File: config.mk
export PLATFORM = asap7
export DESIGN_NAME = nand3_ro_meter
export DESIGN_NICKNAME = d
export VERILOG_FILES = /design/src/rtl/nand3_ro_meter_pkg.sv /design/src/rtl/ro_sync.sv /design/src/rtl/nand3_ro_meter.sv
export SDC_FILE = /design/constraint.sdc
export NUM_CORES = 1
export LEC_CHECK = 0
export ABC_AREA = 1
export BUFFER_PORTS_ARGS = -buffer_cell BUFx2_ASAP7_75t_R
export CELL_PAD_IN_SITES_DETAIL_PLACEMENT = 0
export CELL_PAD_IN_SITES_GLOBAL_PLACEMENT = 1
export CORE_ASPECT_RATIO = 0.6
export CORE_MARGIN = 0.75
export CORE_UTILIZATION = 40
export CORNER = TC
export DETAILED_ROUTE_END_ITERATION = 8
export PLACE_DENSITY_LB_ADDON = 0.1
export SLEW_MARGIN = 40
export SYNTH_ARGS = -nofsm -noshare
export SYNTH_HDL_FRONTEND = slang
export SYNTH_HIERARCHICAL = 1
export SYNTH_MINIMUM_KEEP_SIZE = 0
export SYNTH_SLANG_ARGS = --single-unit
File: constraint.sdc
# times in ps, capacitances in fF
create_clock -name ck -period 260 [get_ports ck]
set_clock_uncertainty 5 [all_clocks]
set_input_delay 0 -clock ck [delete_from_list [all_inputs] [get_ports ck]]
set_output_delay 0 -clock ck [all_outputs]
set_load 5 [all_outputs]
File: src/rtl/nand3_ro_meter_pkg.sv
// Shared types and constants for the nand3_x0 ring-oscillator tap meter.
package nand3_ro_meter_pkg;

  typedef enum logic [1:0] {
    ST_IDLE = 2'd0,
    ST_MEAS = 2'd1,
    ST_DONE = 2'd2
  } state_e;

  localparam int unsigned NSYNC_MIN = 2;

  // Widest supported count; narrower counters slice their all-ones value from here.
  localparam int unsigned CW_MAX   = 64;
  localparam logic [CW_MAX-1:0] CNT_ONES = {CW_MAX{1'b1}};

endpackage

File: src/rtl/ro_sync.sv
// Multi-flop synchronizer for an asynchronous tap followed by a rising-edge detector.
module ro_sync
  import nand3_ro_meter_pkg::*;
#(
  parameter int unsigned NSYNC = 2
) (
  input  logic i_clk,
  input  logic i_rst,
  input  logic i_ro,
  output logic o_edge_c
);

  localparam int unsigned NS = (NSYNC < NSYNC_MIN) ? NSYNC_MIN : NSYNC;

  logic [NS-1:0] r_sync;
  logic          r_prev;

  always_ff @(posedge i_clk or posedge i_rst) begin
    if (i_rst) begin
      r_sync <= '0;
      r_prev <= 1'b0;
    end else begin
      r_sync <= {r_sync[NS-2:0], i_ro};
      r_prev <= r_sync[NS-1];
    end
  end

  assign o_edge_c = r_sync[NS-1] & ~r_prev;

endmodule

File: src/rtl/nand3_ro_meter.sv
// Counts synchronized rising edges of a ring-oscillator tap over a programmed window.
module nand3_ro_meter
  import nand3_ro_meter_pkg::*;
#(
  parameter int unsigned CW    = 16,
  parameter int unsigned WW    = 16,
  parameter int unsigned NSYNC = 2
) (
  input  logic          ck,
  input  logic          rst,
  input  logic          ro,
  input  logic          start,
  input  logic [WW-1:0] window,
  input  logic          ack,
  output logic          busy,
  output logic          done,
  output logic [CW-1:0] count,
  output logic          ovf
);

  localparam logic [CW-1:0] CNT_MAX = CNT_ONES[CW-1:0];

  state_e        r_state;
  state_e        w_state_nxt;
  logic [WW-1:0] r_win;
  logic [WW-1:0] w_win_nxt;
  logic [CW-1:0] r_count;
  logic [CW-1:0] w_count_nxt;
  logic          r_ovf;
  logic          w_ovf_nxt;
  logic          r_busy;
  logic          r_done;
  logic          w_edge;

  ro_sync #(
    .NSYNC(NSYNC)
  ) u_ro_sync (
    .i_clk    (ck),
    .i_rst    (rst),
    .i_ro     (ro),
    .o_edge_c (w_edge)
  );

  // State, window counter and result registers.
  always_ff @(posedge ck or posedge rst) begin
    if (rst) begin
      r_state <= ST_IDLE;
      r_win   <= '0;
      r_count <= '0;
      r_ovf   <= 1'b0;
      r_busy  <= 1'b0;
      r_done  <= 1'b0;
    end else begin
      r_state <= w_state_nxt;
      r_win   <= w_win_nxt;
      r_count <= w_count_nxt;
      r_ovf   <= w_ovf_nxt;
      r_busy  <= (w_state_nxt == ST_MEAS);
      r_done  <= (w_state_nxt == ST_DONE);
    end
  end

  // Next-state logic; the window counter expiring at 1 gives exactly W MEAS cycles.
  always_comb begin
    w_state_nxt = r_state;
    w_win_nxt   = r_win;
    w_count_nxt = r_count;
    w_ovf_nxt   = r_ovf;
    case (r_state)
      ST_IDLE: begin
        if (start) begin
          w_count_nxt = '0;
          w_ovf_nxt   = 1'b0;
          if (window != '0) begin
            w_win_nxt   = window;
            w_state_nxt = ST_MEAS;
          end else begin
            w_state_nxt = ST_DONE;
          end
        end
      end
      ST_MEAS: begin
        w_win_nxt = r_win - WW'(1);
        if (w_edge) begin
          if (r_count == CNT_MAX) begin
            w_ovf_nxt = 1'b1;
          end else begin
            w_count_nxt = r_count + CW'(1);
          end
        end
        if (r_win == WW'(1)) begin
          w_state_nxt = ST_DONE;
        end
      end
      ST_DONE: begin
        if (ack) begin
          w_state_nxt = ST_IDLE;
        end
      end
      default: begin
        w_state_nxt = ST_IDLE;
      end
    endcase
  end

  assign busy  = r_busy;
  assign done  = r_done;
  assign count = r_count;
  assign ovf   = r_ovf;

endmodule

==> metrics, run 1 <==
Clock transition at path regs=24 ps; vias in the first global route=2941; Relative slew margins=0.642; Worst EP arrival=285 ps; slowest stage delay, CP=64 ps; die width=14.3 microns; yosys warns=33; fin crit period=251 ps; hold crit path type=primary input to register; WL per Instance=1.65 microns; critical-path cell list=NOR2x1 -> NAND3x2 -> NOR2x2 -> BUFx3 -> NAND3x1 -> XOR2x2 -> OAI21x1; Setup TNS Final=0 ps; Max Fanout on Critical Path=6; M3 usage=0.139; area grow syn2layout=35.4%; final net count=484; Initial Util=0.408; M2 usage=0.224; # diodes=0; Synth Area per Inst=0.133 sq um; first drt pass iteration count=4; port bufs=39; Root Buffer=BUFx4; Area after DPL=47.6 sq um; GRT M4 Usage=0.0274; Site Rows=28; Worst Path Required=294 ps; post-layout util=0.553; Unique masters post-synth=33; CP Class=register to register; register bit total from synthesis=38; largest net degree at the start of global routing=36; clk buf depth=2; core area=96.8 sq um; Routed WL=857 microns; Static Leakage=46.8 nW; Max IR drop VDD=2.79 mV; design area=53.5 sq um; Num CTS Buffers=5; CTS Sinks=38; grt total ovfl=0; Max Cap Viol=0; vias post-DR=3153; final hold slack=2.14 ps; Hold Vio Cnt, Final=0; ys flop type=DFFASRHQNx1; fmax=3.98 GHz; CTS tree=built; setup ws final=8.62 ps; placed insts=452; Worst path depth=7; DP Worst Slack=-5.37 ps; non-filler cells, final=520; crit path launch type=register; fin. max-slew vios=0; Crit. End Element=register; WP buf/inv=1; GPL Wtd Cong=0.565; drt drc=0; Reg2Reg Depth=7; Clock Latency Late Sink=58 ps; CP delay by family, top=simple AND/OR/NAND/NOR gates; Setup violations, final=0; first-pass GRT wire length=1400 microns; Power per Cell Area=9570 mW/mm^2; H-tree lvl count=2; # fillers=559; Crit-path slowest cell=DFFASRHQNx1; status=finished, final reports clean; post-route ant nets=0; Mapped Cells=296; synthesized area=39.5 sq um; Power Total=0.512 mW; Tot GR Track Use=0.0833; full die area=132 sq um; via/cell ratio=6.06; sequential-to-total area share from yosys stat=0.365; busiest metal layer after global routing=M2; Worst Tran Pin Value=115 ps; Die Ht=9.20 microns; DR iter-0 viols=57; share of layout cells above drive strength 1=0.416; HPWL after detailed placement=640 microns; Final period util=0.967; num ports=40; Hold Path Depth=4; Synth async-reset ratio=1.00
-- cell usage after synthesis (2+ instances only) --
library cell / n / share of area
AND2x2: 9 / 0.020
AND3x1: 11 / 0.024
AO21x1: 7 / 0.016
AOI211x1: 2 / 0.0089
AOI21x1: 17 / 0.050
BUFx2: 3 / 0.0055
DFFASRHQNx1: 38 / 0.36
INVx1: 36 / 0.040
INVx2: 9 / 0.013
INVx3: 2 / 0.0037
INVx4: 2 / 0.0044
NAND2x1: 43 / 0.095
NAND2x2: 3 / 0.011
NAND3x1: 6 / 0.024
NOR2x1: 37 / 0.082
NOR2x2: 4 / 0.015
OA21x2: 4 / 0.010
OAI21x1: 23 / 0.068
OAI22x1: 10 / 0.037
OR3x1: 3 / 0.0066
OR4x1: 2 / 0.0052
TIEHIx1: 2 / 0.0022
XNOR2x2: 2 / 0.0081
XOR2x2: 12 / 0.049
-- metal layers --
metal,routed length (microns),vias to the layer above,part of all wire
M7,0,-,0
M6,0,0,0
M5,18,0,0.021
M4,63,29,0.074
M3,360,154,0.42
M2,414,1734,0.48
M1,-,1236,-
-- report_power, final --
part / leakage, nW / total, mW / internal (mW) / switching (mW)
Combinational: 39.4 / 0.211 / 0.0917 / 0.119
Clock: 1.24 / 0.130 / 0.0656 / 0.0641
Sequential: 6.20 / 0.171 / 0.153 / 0.0182
-- kinds of logic after synthesis --
kind of cell | share of synthesized area
other | 0.00221
flip-flops | 0.365
AND/OR/NAND/NOR | 0.293
buffers and inverters | 0.0794
AO/OA/AOI/OAI | 0.203
XOR/XNOR | 0.0568
-- cells in the final DEF, fill, tap and decap left out, drive strengths merged --
| master | n |
|---|---|
| AND2 | 9 |
| OAI21 | 23 |
| OAI22 | 10 |
| AO32 | 1 |
| AOI211 | 2 |
| OR3 | 3 |
| DFFASRHQN | 38 |
| INV | 50 |
| AND4 | 1 |
| AND3 | 11 |
| AOI22 | 1 |
| NOR2 | 41 |
| AOI21 | 17 |
| NAND2 | 46 |
| AO21 | 7 |
| AO22 | 1 |
| XOR2 | 12 |
| OR4 | 2 |
| TIEHI | 38 |
| NAND3 | 7 |
| OA21 | 4 |
| XNOR2 | 2 |
| BUF | 137 |
| OA22 | 1 |
-- worst register-to-register path: stages, from the launching register on --
cell and delay, ps:
DFFASRHQNx1 64, NOR2x1 27, NAND3x2 21, NOR2x2 26
BUFx3 28, NAND3x1 17, XOR2x2 33, OAI21x1 12
-- worst paths after layout --
kind                                      from             endpoint  slack (ps)
max                                   count[5]            count[10]           9
min                                  window[1]             r_win[1]           2
max reg2reg                           count[5]            count[10]           9
min reg2reg                u_ro_sync/r_sync[0]  u_ro_sync/r_sync[1]          41
max in group asynchronous                  rst            r_win[12]         190
min in group asynchronous                  rst  u_ro_sync/r_sync[0]           2
-- timing repair --
item | in CTS | in global routing
pin swaps | 0 | 4
gates resized for setup | 0 | 10
setup buffers | 2 | 8
hold buffers | 49 | 1
endpoints found under the hold margin | 56 | 1
setup endpoints to repair | 4 | 17
-- final cells by class --
| cell class | instances | area (sq um) | share of cell area |
|---|---|---|---|
| multi-input cells | 201 | 22.1 | 0.413 |
| inverters | 49 | 2.51 | 0.0469 |
| well taps | 56 | 1.63 | 0.0305 |
| clock buffers | 7 | 0.889 | 0.0166 |
| repair buffers | 130 | 10.2 | 0.191 |
| clock inverters | 1 | 0.0875 | 0.00164 |
| tie cells | 38 | 1.66 | 0.0311 |
| flip-flops and latches | 38 | 14.4 | 0.269 |
-- state kept, by name, summed over array words and instances (netlist names) --
register / flops
u_ro_sync/r_prev: 1
r_state: 1
u_ro_sync/r_sync: 2
ovf: 1
count: 16
done: 1
r_win: 16
Power figures use the tool's default switching activity.
==> run 2: changes to the inputs <==
==> constraint.sdc (replaced) <==
# times in ps, capacitances in fF
create_clock -name ck -period 300 [get_ports ck]
set_clock_uncertainty 5 [all_clocks]
set_input_delay 0 -clock ck [delete_from_list [all_inputs] [get_ports ck]]
set_output_delay 0 -clock ck [all_outputs]
set_load 5 [all_outputs]
==> run 2 against run 1 <==
  * Utilization fell by 3.1 points
  * Sequential power down 12%
  * First-iteration DRC count up 7.0%
  * Sequential share of layout area up 1.6 points
  * Global-route usage is 0.24 points lower
  * Die area unchanged
  * Maximum frequency is 11% lower
  * Cell area fell by 5.7%
  * Worst setup slack improved by 10 ps
  * Highest routed layer unchanged
==> metrics, run 2 (synthesis gave the netlist of run 1 again) <==
status=finished, final reports clean (unchanged); crit path launch type=register (unchanged); Routed WL=828 microns (was 857 microns); drt drc=0 (unchanged); Final period util=0.938 (was 0.967); Num CTS Buffers=5 (unchanged); worst setup path startpoint=done (was count[5]); Worst Path Required=334 ps (was 294 ps); Area after DPL=46.2 sq um (was 47.6 sq um); largest net degree at the start of global routing=36 (unchanged); reg2reg end=r_win[11] (was count[10]); grt total ovfl=0 (unchanged); H-tree lvl count=2 (unchanged); core area=96.8 sq um (unchanged); critical-path cell list=INVx2 -> NOR2x2 -> AOI21x1 -> BUFx3 -> AOI22x1 -> BUFx2 -> NAND2x1 (was NOR2x1 -> NAND3x2 -> NOR2x2 -> BUFx3 -> NAND3x1 -> XOR2x2 -> OAI21x1); DR iter-0 viols=61 (was 57); fin crit period=281 ps (was 251 ps); Clock Latency Late Sink=56 ps (was 58 ps); RR Startpoint=done (was count[5]); Max Fanout on Critical Path=7 (was 6); via/cell ratio=6.21 (was 6.06); Post-CTS Setup Bufs=0 (was 2); WL per Instance=1.68 microns (was 1.65 microns); full die area=132 sq um (unchanged); Max IR drop VDD=2.28 mV (was 2.79 mV); Root Buffer=BUFx4 (unchanged); Site Rows=28 (unchanged); Static Leakage=41.2 nW (was 46.8 nW); # diodes=0 (unchanged); final hold slack=2.45 ps (was 2.14 ps); Setup violations, final=0 (unchanged); vias in the first global route=2849 (was 2941); placed insts=436 (was 452); Crit-path slowest cell=DFFASRHQNx1 (unchanged); area grow syn2layout=27.7% (was 35.4%); final net count=457 (was 484); fmax=3.55 GHz (was 3.98 GHz); share of layout cells above drive strength 1=0.365 (was 0.416); Crit. End Element=register (unchanged); Hold Vio Cnt, Final=0 (unchanged); Relative slew margins=0.622 (was 0.642); Die Ht=9.20 microns (unchanged); most common cell after layout, fill and taps aside=BUFx2 (unchanged); design area=50.4 sq um (was 53.5 sq um); non-filler cells, final=492 (was 520); Power Total=0.401 mW (was 0.512 mW); Setup TNS Final=0 ps (unchanged); Max Cap Viol=0 (unchanged); Worst R2R Setup Slack=19 ps (was 9 ps); Power per Cell Area=7940 mW/mm^2 (was 9570 mW/mm^2); unrepaired setup endpoints after global routing=false; CTS Sinks=38 (unchanged); most frequent cells in the layout=BUFx2 (90), NAND2x1 (43), DFFASRHQNx1 (38), TIEHIx1 (38), NOR2x1 (37) (was BUFx2 (89), NAND2x1 (41), BUFx3 (39)); Clock transition at path regs=22 ps (was 24 ps); post-route ant nets=0 (unchanged); fin. max-slew vios=0 (unchanged); slowest stage delay, CP=84 ps (was 64 ps); Worst Tran Pin Value=121 ps (was 115 ps); die width=14.3 microns (unchanged); clk buf depth=2 (unchanged); hold crit path type=primary input to asynchronous set/reset pin (was primary input to register); post-layout util=0.521 (was 0.553); CTS tree=built (unchanged); DP Worst Slack=25.4 ps (was -5.37 ps); first drt pass iteration count=4 (unchanged); num ports=40 (unchanged); CP Class=register to register (unchanged); Reg2Reg Depth=7 (unchanged); setup ws final=18.6 ps (was 8.62 ps); Initial Util=0.408 (unchanged); port bufs=39 (unchanged); GPL Wtd Cong=0.559 (was 0.565); HPWL after detailed placement=623 microns (was 640 microns); Worst EP arrival=315 ps (was 285 ps); Tot GR Track Use=0.0809 (was 0.0833); vias post-DR=3055 (was 3153); first-pass GRT wire length=1360 microns (was 1400 microns)
run 2: cell types whose count changed in the layout (fill, tap and decap cells not counted), sizes merged:
cell / delta
BUF: -27
INV: -1
run 2: report_power, final:
| group | total [mW] | internal (mW) | leakage (nW) | switching [mW] |
|---|---|---|---|---|
| clock | 0.0852 | 0.0368 | 0.733 | 0.0484 |
| combinational | 0.165 | 0.0673 | 34.3 | 0.0975 |
| sequential | 0.151 | 0.132 | 6.20 | 0.0183 |
run 2: how the worst max path moves through the flow:
stage | to | slack, ps | cells after the start
floorplan | count[7] | 23 | 8
global placement | r_win[10] | 30 | 6
detailed placement | count[13] | 25 | 7
CTS | r_win[11] | 20 | 7
global route | r_win[11] | 8 | 7
finish | r_win[11] | 19 | 7
run 2: repair_timing:
item,4_1_cts,5_1_grt
endpoints found under the hold margin,56,0
hold buffers,49,0
resized for setup,0,0
run 2: worst max-delay path, delay by kind of cell, from the launching register on:
family | cells | cell delay (ps)
simple gates | 2 | 32
flops | 1 | 84
compound gates | 2 | 52
buf+inv | 3 | 89
run 2: final cells by class:
cell class                 count  area [sq um]
clock buffer                   7         0.656
fill                         534          46.3
inverter                      49          2.42
multi-input combinational    201          21.9
sequential                    38          14.4
tap                           56          1.63
tie                           38          1.66
timing repair buffer         103          7.79
run 2: layer usage:
metal | GRT usage | wire length (microns) | vias to the layer above
M7 | 0 | 0 | -
M6 | 0 | 0 | 0
M5 | 0.0204 | 20 | 0
M4 | 0.0247 | 52 | 29
M3 | 0.132 | 343 | 133
M2 | 0.221 | 412 | 1712
M1 | - | - | 1181
==> run 3: changes to the inputs <==
--- a/config.mk
+++ b/config.mk
@@ -6,14 +6,13 @@
 export NUM_CORES = 1
 export LEC_CHECK = 0
 export ABC_AREA = 1
-export BUFFER_PORTS_ARGS = -buffer_cell BUFx2_ASAP7_75t_R
 export CELL_PAD_IN_SITES_DETAIL_PLACEMENT = 0
 export CELL_PAD_IN_SITES_GLOBAL_PLACEMENT = 1
 export CORE_ASPECT_RATIO = 0.6
-export CORE_MARGIN = 0.75
 export CORE_UTILIZATION = 40
 export CORNER = TC
 export DETAILED_ROUTE_END_ITERATION = 8
+export DONT_BUFFER_PORTS = 1
 export PLACE_DENSITY_LB_ADDON = 0.1
 export SLEW_MARGIN = 40
 export SYNTH_ARGS = -nofsm -noshare
==> run 3 against run 2 <==
  * Worst setup slack worse by 4.4 ps
  * Sequential cell count unchanged
  * Register-to-register slack worse by 4 ps
  * Routed wire length up 1.2%
  * Global-route usage down 0.84 points
  * Via count down 3.2%
  * Largest cell class unchanged
  * Sequential share of layout area down 0.13 points
  * Clock power up 31%
==> metrics, run 3 (synthesis gave the netlist of run 1 again) <==
Die Ht=9.70 microns (was 9.20 microns); fin. max-slew vios=0 (unchanged); largest net degree at the start of global routing=36 (unchanged); Final period util=0.952 (was 0.938); grt total ovfl=0 (unchanged); GPL Wtd Cong=0.564 (was 0.559); busiest metal layer after global routing=M2 (unchanged); core area=96.8 sq um (unchanged); most frequent cells in the layout=BUFx2 (73), NAND2x1 (43), DFFASRHQNx1 (38), TIEHIx1 (38), NOR2x1 (37) (was BUFx2 (90), NAND2x1 (43), DFFASRHQNx1 (38), TIEHIx1 (38), NOR2x1 (37)); Root Buffer=BUFx4 (unchanged); Max Cap Viol=0 (unchanged); area grow syn2layout=28.3% (was 27.7%); Setup violations, final=0 (unchanged); non-filler cells, final=490 (was 492); final net count=454 (was 457); crit path launch type=register (unchanged); worst setup path startpoint=r_win[7] (was done); Static Leakage=43.7 nW (was 41.2 nW); H-tree lvl count=2 (unchanged); Clock transition at path regs=25 ps (was 22 ps); drt drc=0 (unchanged); Max IR drop VDD=2.16 mV (was 2.28 mV); most common cell after layout, fill and taps aside=BUFx2 (unchanged); Hold Path Depth=6; Worst EP arrival=322 ps (was 315 ps); Site Rows=28 (unchanged); via/cell ratio=6.03 (was 6.21); RR Startpoint=r_win[7] (was done); end point of the critical path=r_win[13] (was r_win[11]); Routed WL=838 microns (was 828 microns); fmax=3.50 GHz (was 3.55 GHz); Relative slew margins=0.651 (was 0.622); Worst Tran Pin Value=112 ps (was 121 ps); GRT M4 Usage=0.0248 (was 0.0247); die width=14.8 microns (was 14.3 microns); unrepaired setup endpoints after global routing=false (unchanged); Power per Cell Area=8100 mW/mm^2 (was 7940 mW/mm^2); HPWL after detailed placement=614 microns (was 623 microns); # diodes=0 (unchanged); Tot GR Track Use=0.0725 (was 0.0809); Hold Vio Cnt, Final=0 (unchanged); first drt pass iteration count=4 (unchanged); post-route ant nets=0 (unchanged); reg2reg end=r_win[13] (was r_win[11]); Reg2Reg Depth=8 (was 7); vias post-DR=2956 (was 3055); hold crit path type=primary input to register (was primary input to asynchronous set/reset pin); port bufs=0 (was 39); CP Class=register to register (unchanged); Max Fanout on Critical Path=4 (was 7); Clock Latency Late Sink=58 ps (was 56 ps); Setup TNS Final=0 ps (unchanged); Crit. End Element=register (unchanged); Initial Util=0.408 (unchanged); fin crit period=286 ps (was 281 ps); num ports=40 (unchanged); CTS tree=built (unchanged); DR iter-0 viols=65 (was 61); CTS Sinks=38 (unchanged); Worst Path Required=337 ps (was 334 ps); Num CTS Buffers=5 (unchanged); vias in the first global route=2650 (was 2849); Worst R2R Setup Slack=14 ps (was 19 ps); M2 usage=0.191 (was 0.221); M3 usage=0.120 (was 0.132); share of layout cells above drive strength 1=0.364 (was 0.365); clk buf depth=2 (unchanged); full die area=144 sq um (was 132 sq um); placed insts=403 (was 436); first-pass GRT wire length=1330 microns (was 1360 microns); WL per Instance=1.71 microns (was 1.68 microns); status=finished, final reports clean (unchanged)
==> run 3: worst min-delay path by stage <==
stage | slack [ps] | from | to
floorplan | -19 | rst | u_ro_sync/r_prev
global placement | -18 | rst | u_ro_sync/r_sync[0]
detailed placement | -18 | rst | u_ro_sync/r_sync[0]
CTS | 1 | window[5] | done
global route | 2 | ro | u_ro_sync/r_sync[0]
finish | 2 | window[5] | done
==> run 3: worst max-delay path: stages (launching register included) <==
cell and delay, ps:
DFFASRHQNx1 76, NAND2x1 20, NOR2x1 25, AND3x1 42, AND3x1 39, AOI21x1 12, BUFx2 22, NAND2x1 9
BUFx2 18
==> run 3: power by group <==
group / internal, mW / leakage, nW / total [mW] / switching, mW
Sequential: 0.132 / 6.20 / 0.152 / 0.0200
Combinational: 0.0549 / 36.2 / 0.146 / 0.0915
Clock: 0.0584 / 1.21 / 0.112 / 0.0531
==> run 3: area by class of cell <==
type                       instances  area [sq um]
timing repair buffer             100          7.70
fill                             554          46.1
tap                               56          1.63
inverter                          49          2.43
tie                               38          1.66
multi-input combinational        201          21.9
clock buffer                       8         0.962
sequential                        38          14.4
==> run 3: per-layer routing <==
layer | up-vias | routed length [microns] | share of wire
M1 | 1176 | - | -
M2 | 1615 | 395 | 0.47
M3 | 130 | 346 | 0.41
M4 | 33 | 62 | 0.074
M5 | 2 | 31 | 0.037
M6 | 0 | 2 | 0.0024
M7 | - | 0 | 0
==> run 3: repair_timing <==
action,CTS,global route
endpoints found under the hold margin,57,0
gates resized for setup,0,1
setup endpoints to repair,0,6
setup buffers,0,7
hold buffers,72,0
==> run 3: per-stage QoR <==
step                total power [mW]  setup slack (ps)  utilization  instance area (sq um)  hold WS [ps]
finish                         0.410              14.3        0.524                   50.7          1.76
global route                   0.425              1.40        0.524                   50.7          2.31
CTS                            0.414              3.89        0.517                   50.0         0.966
detailed placement             0.293              20.0        0.453                   43.8         -17.9
global placement               0.292              23.6        0.453                   43.8         -18.2
floorplan                      0.269              22.5            -                   41.1         -19.5
